## src/rtl/count_sequencer_pkg.sv

```systemverilog
// Shared names for the count sequencer: run modes, FSM states and the
// next-go selection used when a run completes or the sequence starts.
package count_sequencer_pkg;

    typedef enum logic [1:0] {
        MODE_PINGPONG  = 2'd0,
        MODE_UP_ONLY   = 2'd1,
        MODE_DOWN_ONLY = 2'd2,
        MODE_RSVD      = 2'd3
    } mode_e;

    typedef enum logic [2:0] {
        ST_IDLE   = 3'd0,
        ST_UP_GO  = 3'd1,
        ST_UP_RUN = 3'd2,
        ST_DN_GO  = 3'd3,
        ST_DN_RUN = 3'd4,
        ST_FAULT  = 3'd5
    } state_e;

    localparam logic [3:0] LED_FAULT = 4'hF;

    // from_up=0 doubles as the IDLE-exit case: pingpong always opens upward.
    function automatic state_e next_go(input mode_e m, input logic from_up);
        case (m)
            MODE_UP_ONLY:   next_go = ST_UP_GO;
            MODE_DOWN_ONLY: next_go = ST_DN_GO;
            default:        next_go = from_up ? ST_DN_GO : ST_UP_GO;
        endcase
    endfunction

endpackage

```

## src/rtl/count_sequencer_tick_watchdog.sv

```systemverilog
// Tick-driven watchdog: counts ticks while clr is low and flags when the
// count reaches TIMEOUT-1, i.e. on the TIMEOUT-th counted tick.
module tick_watchdog #(
    parameter int TO_W    = 6,
    parameter int TIMEOUT = 40
) (
    input  logic clk,
    input  logic rst_btn,
    input  logic tick,
    input  logic clr,
    output logic expired
);

    localparam logic [TO_W-1:0] LIMIT = TO_W'(TIMEOUT - 1);

    logic [TO_W-1:0] cnt;

    always_ff @(posedge clk or negedge rst_btn) begin
        if (!rst_btn) begin
            cnt <= '0;
        end else if (tick) begin
            if (clr)
                cnt <= '0;
            else if (!expired)
                cnt <= cnt + TO_W'(1);
        end
    end

    assign expired = (cnt == LIMIT);

endmodule

```

## src/rtl/count_sequencer.sv

```systemverilog
// Sequencer for the up/down counter pair: go/done handshake, pass counting,
// graceful stop, done watchdog and the registered LED mux.
module count_sequencer
    import count_sequencer_pkg::*;
#(
    parameter int PASS_W  = 8,
    parameter int PASSES  = 0,
    parameter int TO_W    = 6,
    parameter int TIMEOUT = 40
) (
    input  logic              clk,
    input  logic              rst_btn,
    input  logic              tick,
    input  logic              start,
    input  logic              stop,
    input  logic              clear,
    input  logic [1:0]        mode,
    input  logic              up_done,
    input  logic              down_done,
    input  logic [3:0]        up_out,
    input  logic [3:0]        down_out,
    output logic              up_go,
    output logic              down_go,
    output logic [3:0]        led,
    output logic              busy,
    output logic              fault,
    output logic [PASS_W-1:0] pass_cnt
);

    localparam logic [PASS_W-1:0] PASS_LIM = PASS_W'(PASSES);

    state_e            state, state_next;
    mode_e             mode_m;
    logic              stop_l, stop_eff;
    logic              run_done, run_up, last_pass;
    logic              wd_clr, wd_expired;
    logic [PASS_W-1:0] pass_inc;

    assign mode_m    = mode_e'(mode);
    assign run_up    = (state == ST_UP_RUN);
    assign run_done  = (state == ST_UP_RUN && up_done) || (state == ST_DN_RUN && down_done);
    assign pass_inc  = pass_cnt + PASS_W'(1);
    assign stop_eff  = stop_l | stop;
    assign last_pass = (PASSES != 0) && (pass_inc == PASS_LIM);

    tick_watchdog #(
        .TO_W    (TO_W),
        .TIMEOUT (TIMEOUT)
    ) u_wd (
        .clk     (clk),
        .rst_btn (rst_btn),
        .tick    (tick),
        .clr     (wd_clr),
        .expired (wd_expired)
    );

    always_ff @(posedge clk or negedge rst_btn) begin
        if (!rst_btn)
            state <= ST_IDLE;
        else if (tick)
            state <= state_next;
    end

    // A done on the expiry tick is checked first, so it beats the watchdog.
    always_comb begin
        state_next = state;
        case (state)
            ST_IDLE:   if (start && !stop) state_next = next_go(mode_m, 1'b0);
            ST_UP_GO:  state_next = ST_UP_RUN;
            ST_DN_GO:  state_next = ST_DN_RUN;
            ST_UP_RUN,
            ST_DN_RUN: begin
                if (run_done)
                    state_next = (stop_eff || last_pass) ? ST_IDLE : next_go(mode_m, run_up);
                else if (wd_expired)
                    state_next = ST_FAULT;
            end
            ST_FAULT:  if (clear) state_next = ST_IDLE;
            default:   state_next = ST_IDLE;
        endcase
    end

    always_comb begin
        up_go   = 1'b0;
        down_go = 1'b0;
        busy    = 1'b0;
        fault   = 1'b0;
        wd_clr  = 1'b1;
        case (state)
            ST_UP_GO:  begin up_go = 1'b1;   busy = 1'b1; end
            ST_DN_GO:  begin down_go = 1'b1; busy = 1'b1; end
            ST_UP_RUN,
            ST_DN_RUN: begin busy = 1'b1;    wd_clr = 1'b0; end
            ST_FAULT:  fault = 1'b1;
            default:   ;
        endcase
    end

    // LED follows the state being entered so fault and 4'hF appear together.
    always_ff @(posedge clk or negedge rst_btn) begin
        if (!rst_btn) begin
            pass_cnt <= '0;
            stop_l   <= 1'b0;
            led      <= '0;
        end else if (tick) begin
            if (state == ST_IDLE && state_next != ST_IDLE)
                pass_cnt <= '0;
            else if (run_done)
                pass_cnt <= pass_inc;

            if (state_next == ST_IDLE || state_next == ST_FAULT)
                stop_l <= 1'b0;
            else if (busy)
                stop_l <= stop_eff;

            case (state_next)
                ST_UP_GO, ST_UP_RUN: led <= up_out;
                ST_DN_GO, ST_DN_RUN: led <= down_out;
                ST_FAULT:            led <= LED_FAULT;
                default:             led <= '0;
            endcase
        end
    end

endmodule

```

## config.mk

```make
export PLATFORM = ihp-sg13g2
export DESIGN_NAME = count_sequencer
export DESIGN_NICKNAME = d
export VERILOG_FILES = /design/src/rtl/count_sequencer_pkg.sv /design/src/rtl/count_sequencer_tick_watchdog.sv /design/src/rtl/count_sequencer.sv
export SDC_FILE = /design/constraint.sdc
export NUM_CORES = 1
export LEC_CHECK = 0
export BUFFER_PORTS_ARGS = -buffer_cell sg13g2_buf_2
export CORE_MARGIN = 17
export CORE_UTILIZATION = 55
export CTS_CLUSTER_DIAMETER = 30
export DETAILED_ROUTE_END_ITERATION = 10
export GPL_ROUTABILITY_DRIVEN = 0
export PLACE_DENSITY = 0.84
export SYNTH_ARGS = -nofsm -noshare
export SYNTH_HDL_FRONTEND = slang
export SYNTH_SLANG_ARGS = --single-unit
```

## constraint.sdc

```tcl
create_clock -name clk -period 2.23 [get_ports clk]
set_clock_uncertainty 0.1 [all_clocks]
set_input_delay 0.446 -clock clk [delete_from_list [all_inputs] [get_ports clk]]
set_output_delay 0.446 -clock clk [all_outputs]
set_load 0.02 [all_outputs]
```

==> results of run 1 <==
-- worst max-delay path: cells and delay by family, from the launching register on --
| family | cells | cell delay, ps |
|---|---|---|
| AND/OR/NAND/NOR | 3 | 750 |
| AO/OA/AOI/OAI | 3 | 600 |
| flip-flops | 1 | 220 |
-- area by class of cell --
class	instances	area [um^2]
fillers	245	1640
inverters	18	99.8
flip-flops and latches	22	1080
repair buffers	49	415
multi-input cells	159	1620
clock buffers	5	72.6
clock inverters	2	10.9
-- cells by family after synthesis --
group	Yosys count	share of synthesized area, %
buf+inv	31	7.76
simple gates	79	25.0
flops	22	36.9
xor+xnor	3	1.49
mux	9	5.90
compound gates	68	22.9
-- how the worst max path moves through the flow --
stage | from | end | slack, ps
final | u_wd.cnt[0] | led[2] | 430
after global placement | stop | led[3] | 440
after detailed placement | up_done | led[3] | 410
after floorplan | stop | led[3] | 700
after CTS | u_wd.cnt[0] | led[2] | 470
after global routing | u_wd.cnt[0] | led[2] | 280
-- synth_stat cells, drive strengths merged --
library cell  instances
nor4                  2
mux2                  9
xnor2                 3
nor2b                 3
or4                   1
nand2                14
nand3                 9
nand3b                4
nor2                 15
buf                  13
and4                  4
a22oi                10
and3                  2
o21ai                26
and2                 10
nand2b                9
a21oi                27
a221oi                3
or3                   1
nor3                  3
a21o                  2
inv                  18
or2                   2
dfrbpq               22
-- sequential cells by signal, summed over array words and instances (netlist names) --
register,cells
u_wd.cnt,6
stop_l,1
pass_cnt,8
state,3
led,4
-- per-layer routing --
metal,GRT usage [%],vias up
Metal5,0,-
Metal4,0,0
Metal3,11.2,61
Metal2,18.4,716
Metal1,-,844
-- stage by stage --
step	utilization [%]	worst slack [ps]	cells	hold WS [ps]
floorplan	-	702	212	170
global placement	65.1	439	248	183
detailed placement	65.1	414	248	191
CTS	66.8	471	255	200
global route	66.8	275	255	227
finish	66.8	428	255	198
-- power breakdown --
group	total, uW	switching (uW)	internal, uW
registers	717	53.1	663
logic	467	272	196
clock network	170	84.2	85.3
total	1350	409	944
-- placed cells by master (no fill, tap or decap), types with 9 or more instances in the layout --
cell	count
a21oi_1	25
a22oi_1	10
and2_1	10
buf_1	16
buf_2	33
dfrbpq_1	22
inv_1	19
nand2_1	14
nand2b_1	9
nand3_1	9
nor2_1	15
o21ai_1	26
==> summary.md, run 1 <==
| Metric | Value |
|---|---|
| Status | finished clean |
| Max-fanout violation count | 0 |
| Ant. Diodes | 0 |
| Worst-Margin Slew | slightly below 500 ps |
| Endpoints failing setup | 0 |
| Critical path launch point type | flip-flop |
| MaxCap Viol Count | 0 |
| R2R Setup Slk | approximately 430 ps |
| Critical Path, Cell by Cell | nand3_1, or4_1, a221oi_1, and4_1, a22oi_1, a22oi_1 |
| Post-CTS Hold Buffers | 0 |
| DR WL Metal4 | 244 um |
| Worst Reg-to-Reg Cells | 6 |
| Top Ports | 34 |
| TNS Setup | 0 ps |
| Final WL | about 5600 um |
| Worst vdd ir | 0.00411 V |
| Slew headroom | between 80% and 90% |
| Area Overhead vs Synth | 12.7% |
| Hold-critical path depth | 2 |
| CTS tree | built |
| Final Hold Fails | 0 |
| Final Cycle Share | 80.8% |
| LEAKAGE | 0.121 uW |
| Clk Latency, worst-skew pair | between 150 and 200 ps |
| Top Layer Used | Metal4 |
| CP most frequent cell | a22oi_1 |
| HP Start | u_wd.cnt[5] |
| Drt wl/cell | 21.8 um |
| Power Total | approximately 1400 uW |
| Synthesized area | 2920 um^2 |
| H-Tree Depth | 2 |
| Area leader, netlist | dfrbpq_1 |
| Hold Path Sink | u_wd.cnt[5] |
| DRC | 0 |
| Worst path required time | about 2200 ps |
| Pre-Repair DR Iteration Count | 4 |
| Vias in the first global route | 1594 |
| Clock-pin slew on the worst setup and hold paths | roughly 40 ps |
| I/O Buffers | 33 |
| Setup crit end kind | flip-flop |
| Post-synthesis sequential area ratio | a little under two fifths |
| Reg2reg start | u_wd.cnt[0] |
| Tap cells | 0 |
| Tmin final | ~1800 ps |
| Largest net degree at the start of global routing | 9 |
| Post-CTS setup buffer count | 0 |
| DPL Wire Length | roughly 4400 um |
| RSZ-0062 raised after global routing | no |
| Share of cells above drive strength 1 | 18.4% |
| Post-DRT Antenna Nets | 0 |
| CP max FO | 8 |
| Core area | ~5000 um^2 |
| Initial antenna violation count | 0 |
| Metal2 wire length | 2770 um |
| Die Y | 107 um |
| Die extent in x | 107 um |
| Yosys top cell area share | 36.9% |
| Nets | approximately 270 |
| Vias per inst | around 6.4 |
| R2R Path End | led[2] |
| Average instance area after synthesis | ~14 um^2 |
| Fmax achieved | approximately 0.55 GHz |
| Syn Nets | between 200 and 250 |
| Critical path type | reg2reg |
| Hold crit path type | reg2reg |
| CTS max path bufs | 2 |
| Fin area | approximately 3300 um^2 |
| Die area | 11400 um^2 |
| First-pass GRT wire length | between 9000 and 10000 um |
| Initial Util | between 50% and 60% |
| Leading post-synthesis cells by cell area | dfrbpq_1, o21ai_1, a21oi_1 |
| Synth Register Bits | 22 |
| Yosys cell types | 30 |
| Clk sinks | 22 |
| Synth warn | 1 |
| Slowest stage cell, crit path | a221oi_1 |
| Global Route Usage Sum | under 10% |
| Max incr delay on CP | ~420 ps |
| Post-place instance area | roughly 3200 um^2 |
| Vias | between 1500 and 2000 |
| Clock root cell | buf_4 |
| Metal3 routed WL | approximately 2500 um |
| Congestion Overflow GR | 0 |
| Drt initial violations | just over 60 |
| Slew Viols, Final | 0 |
| Resize count post-CTS | 0 |
| Rows | 18 |
| Cell Pwr Density | slightly above 400 nW/um^2 |
| CTS Buf Count | 5 |
| WP data arrival | between 1500 and 2000 ps |
| Mapped Cells | 212 |
(Power assumes the default switching activity.)
==> run 2, diff against run 1 <==
- clock period: 2.23 -> 1.84 ns (I/O delays scaled with it)
==> run 2 against run 1 <==
Sequential share of layout area shrank 0.44 points. Power grew 23%. Largest cell class unchanged. Wire length grew 3.4%.
==> summary.md, run 2 (same netlist as run 1, synthesis figures left out) <==
| Metric | Value |
|---|---|
| Status | finished clean |
| Slowest stage cell, crit path | a221oi_1 |
| Resize count post-CTS | 0 (unchanged) |
| Top Ports | 34 (unchanged) |
| CTS tree | built |
| Switch share | 30.7% (+0.47 points) |
| CTS max path bufs | 2 (unchanged) |
| Die Y | 107 um (unchanged) |
| Clock root cell | buf_4 |
| Max-fanout violation count | 0 (unchanged) |
| I/O Buffers | 33 (unchanged) |
| Hold Path Sink | u_wd.cnt[5] |
| Combinational share of power | 34.8% (+0.3 points) |
| R2R Path End | led[2] |
| Metal3 routed WL | 2430 um (-4.6%) |
| RSZ-0062 raised after global routing | no |
| DPL Wire Length | 4560 um (+3.1%) |
| H-Tree Depth | 2 (unchanged) |
| Most frequent cells in the layout | buf_2, o21ai_1, a21oi_1, dfrbpq_1, buf_1 |
| Worst path required time | 1800 ps (-390 ps) |
| Final WL | 5750 um (+3.4%) |
| Clk sinks | 22 (unchanged) |
| Initial antenna violation count | 0 (unchanged) |
| Post-DRT Antenna Nets | 0 (unchanged) |
| Vias per inst | 6.34 (-0.19%) |
| Worst Reg-to-Reg Cells | 7 (+1) |
| Critical Path, Cell by Cell | buf_1, nand2b_1, nor2_1, a221oi_1, and4_1, a22oi_1, a22oi_1 |
| Metal2 wire length | 3040 um (+9.7%) |
| Setup crit end kind | flip-flop |
| Slew Viols, Final | 0 (unchanged) |
| Worst-Margin Slew | 494 ps (+3.81 ps) |
| Tmin final | 1680 ps (-120 ps) |
| Critical path type | reg2reg |
| Ant. Diodes | 0 (unchanged) |
| Clock-pin slew on the worst setup and hold paths | 50 ps (about the same) |
| Nets | 279 (+2.2%) |
| Vias | 1656 (+2.2%) |
| Critical path launch point type | flip-flop |
| Final core utilization | 67.7% (+0.92 points) |
| DR WL Metal4 | 280 um (+15%) |
| Core area | 4930 um^2 (unchanged) |
| Cell Pwr Density | 497 nW/um^2 (+21%) |
| TNS Setup | 0 ps (unchanged) |
| MaxCap Viol Count | 0 (unchanged) |
| Clk Latency, worst-skew pair | 190 ps (about the same) |
| Seq pwr share | 52.6% (-0.3 points) |
| Rows | 18 (unchanged) |
| Reg2reg start | state[2] |
| WP data arrival | 1650 ps (-110 ps) |
| Die extent in x | 107 um (unchanged) |
| CP most frequent cell | a22oi_1 |
| Drt wl/cell | 22.0 um (+0.99%) |
| DRC | 0 (unchanged) |
| Die area | 11400 um^2 (unchanged) |
| Endpoints failing setup | 0 (unchanged) |
| Hold crit path type | reg2reg |
| CP bufs+invs | 1 (+1) |
| Final Hold Fails | 0 (unchanged) |
| Vias in the first global route | 1553 (-2.6%) |
| Most flops, register | pass_cnt |
| Final Cycle Share | 91.4% (+11 points) |
| Sw Pwr | 509 uW (+25%) |
| Largest registers | pass_cnt x8, u_wd.cnt x6, led x4 |
| Commonest non-fill, non-tap cell in the layout | buf_2 |
| Congestion Overflow GR | 0 (unchanged) |
| Slew headroom | 80.3% (-0.15 points) |
| Hold-critical path depth | 2 (unchanged) |
| Clk network pwr share | 12.7% (+0.2 points) |
| Area Overhead vs Synth | 14.3% |
| R2R Setup Slk | 160 ps (-270 ps) |
| Worst vdd ir | 0.00508 V (+24%) |
| Share of cells above drive strength 1 | 18.4% (-0.041 points) |
| Tap cells | 0 (unchanged) |
| P_int | 1150 uW (+22%) |
| Fmax achieved | 0.594 GHz (+7.1%) |
| Drt initial violations | 70 (+15%) |
| CP max FO | 8 (unchanged) |
| Max incr delay on CP | 440 ps (+20 ps) |
| Initial Util | 59.2% (unchanged) |
| CP top delay family | compound AO/OA/AOI/OAI gates |
| Largest net degree at the start of global routing | 9 (unchanged) |
| Global Route Usage Sum | 7.19% (+0.019 points) |
| HP Start | u_wd.cnt[5] |
| First-pass GRT wire length | 9370 um (+1.0%) |
| LEAKAGE | 0.116 uW (-4.0%) |
| Pre-Repair DR Iteration Count | 4 (unchanged) |
| Largest register FFs | 8 (unchanged) |
| CTS Buf Count | 5 (unchanged) |
==> run 2: power by group through the flow <==
stage	registers (uW)	clock network, uW	logic (uW)
CTS	871	213	573
floorplan	895	0	384
global placement	877	0	560
global route	884	230	638
detailed placement	879	0	572
finish	872	210	577
==> run 2: worst max-delay path by stage <==
stage                           start      to  slack [ps]  cells past startpoint
after floorplan                  stop  led[3]         390                      8
after global placement           stop  led[2]         230                      8
after detailed placement  u_wd.cnt[0]  led[2]         180                      7
after CTS                 u_wd.cnt[0]  led[2]         160                      7
after global routing      u_wd.cnt[0]  led[2]          30                      7
final                        state[2]  led[2]         160                      7
==> run 2: per-layer routing <==
metal | vias to the layer above | global-route usage (%) | share of wire, %
Metal1 | 856 | - | -
Metal2 | 733 | 19.6 | 53
Metal5 | - | 0 | 0
Metal3 | 67 | 10.3 | 42
Metal4 | 0 | 0 | 4.9
==> run 2: per-stage QoR <==
stage	hold WS, ps	setup slack [ps]	cell area (um^2)	cells	total power, uW
3_3_place_gp	184	229	3230	251	1440
6_report	205	158	3340	261	1660
2_1_floorplan	170	390	2920	212	1280
4_1_cts	204	164	3320	258	1660
3_5_place_dp	192	181	3230	251	1450
5_1_grt	223	31.3	3340	261	1750
==> run 2: what timing repair did <==
action	CTS	global route
setup endpoints to repair	0	4
setup buffers	0	3
hold buffers	0	0
==> run 2: cell type report <==
cell class              instances  area (um^2)
clock buffers                   5         72.6
clock inverters                 2         10.9
fillers                       257         1590
inverters                      18         99.8
multi-input cells             159         1620
flip-flops and latches         22         1080
repair buffers                 55          461
==> run 2: worst register-to-register path: cells and delay by family (launching register included) <==
| family | cells | stage delay, ps |
|---|---|---|
| AOI/OAI and AO/OA | 3 | 610 |
| buffers and inverters | 1 | 140 |
| DFF | 1 | 270 |
| and+or+nand+nor | 3 | 440 |
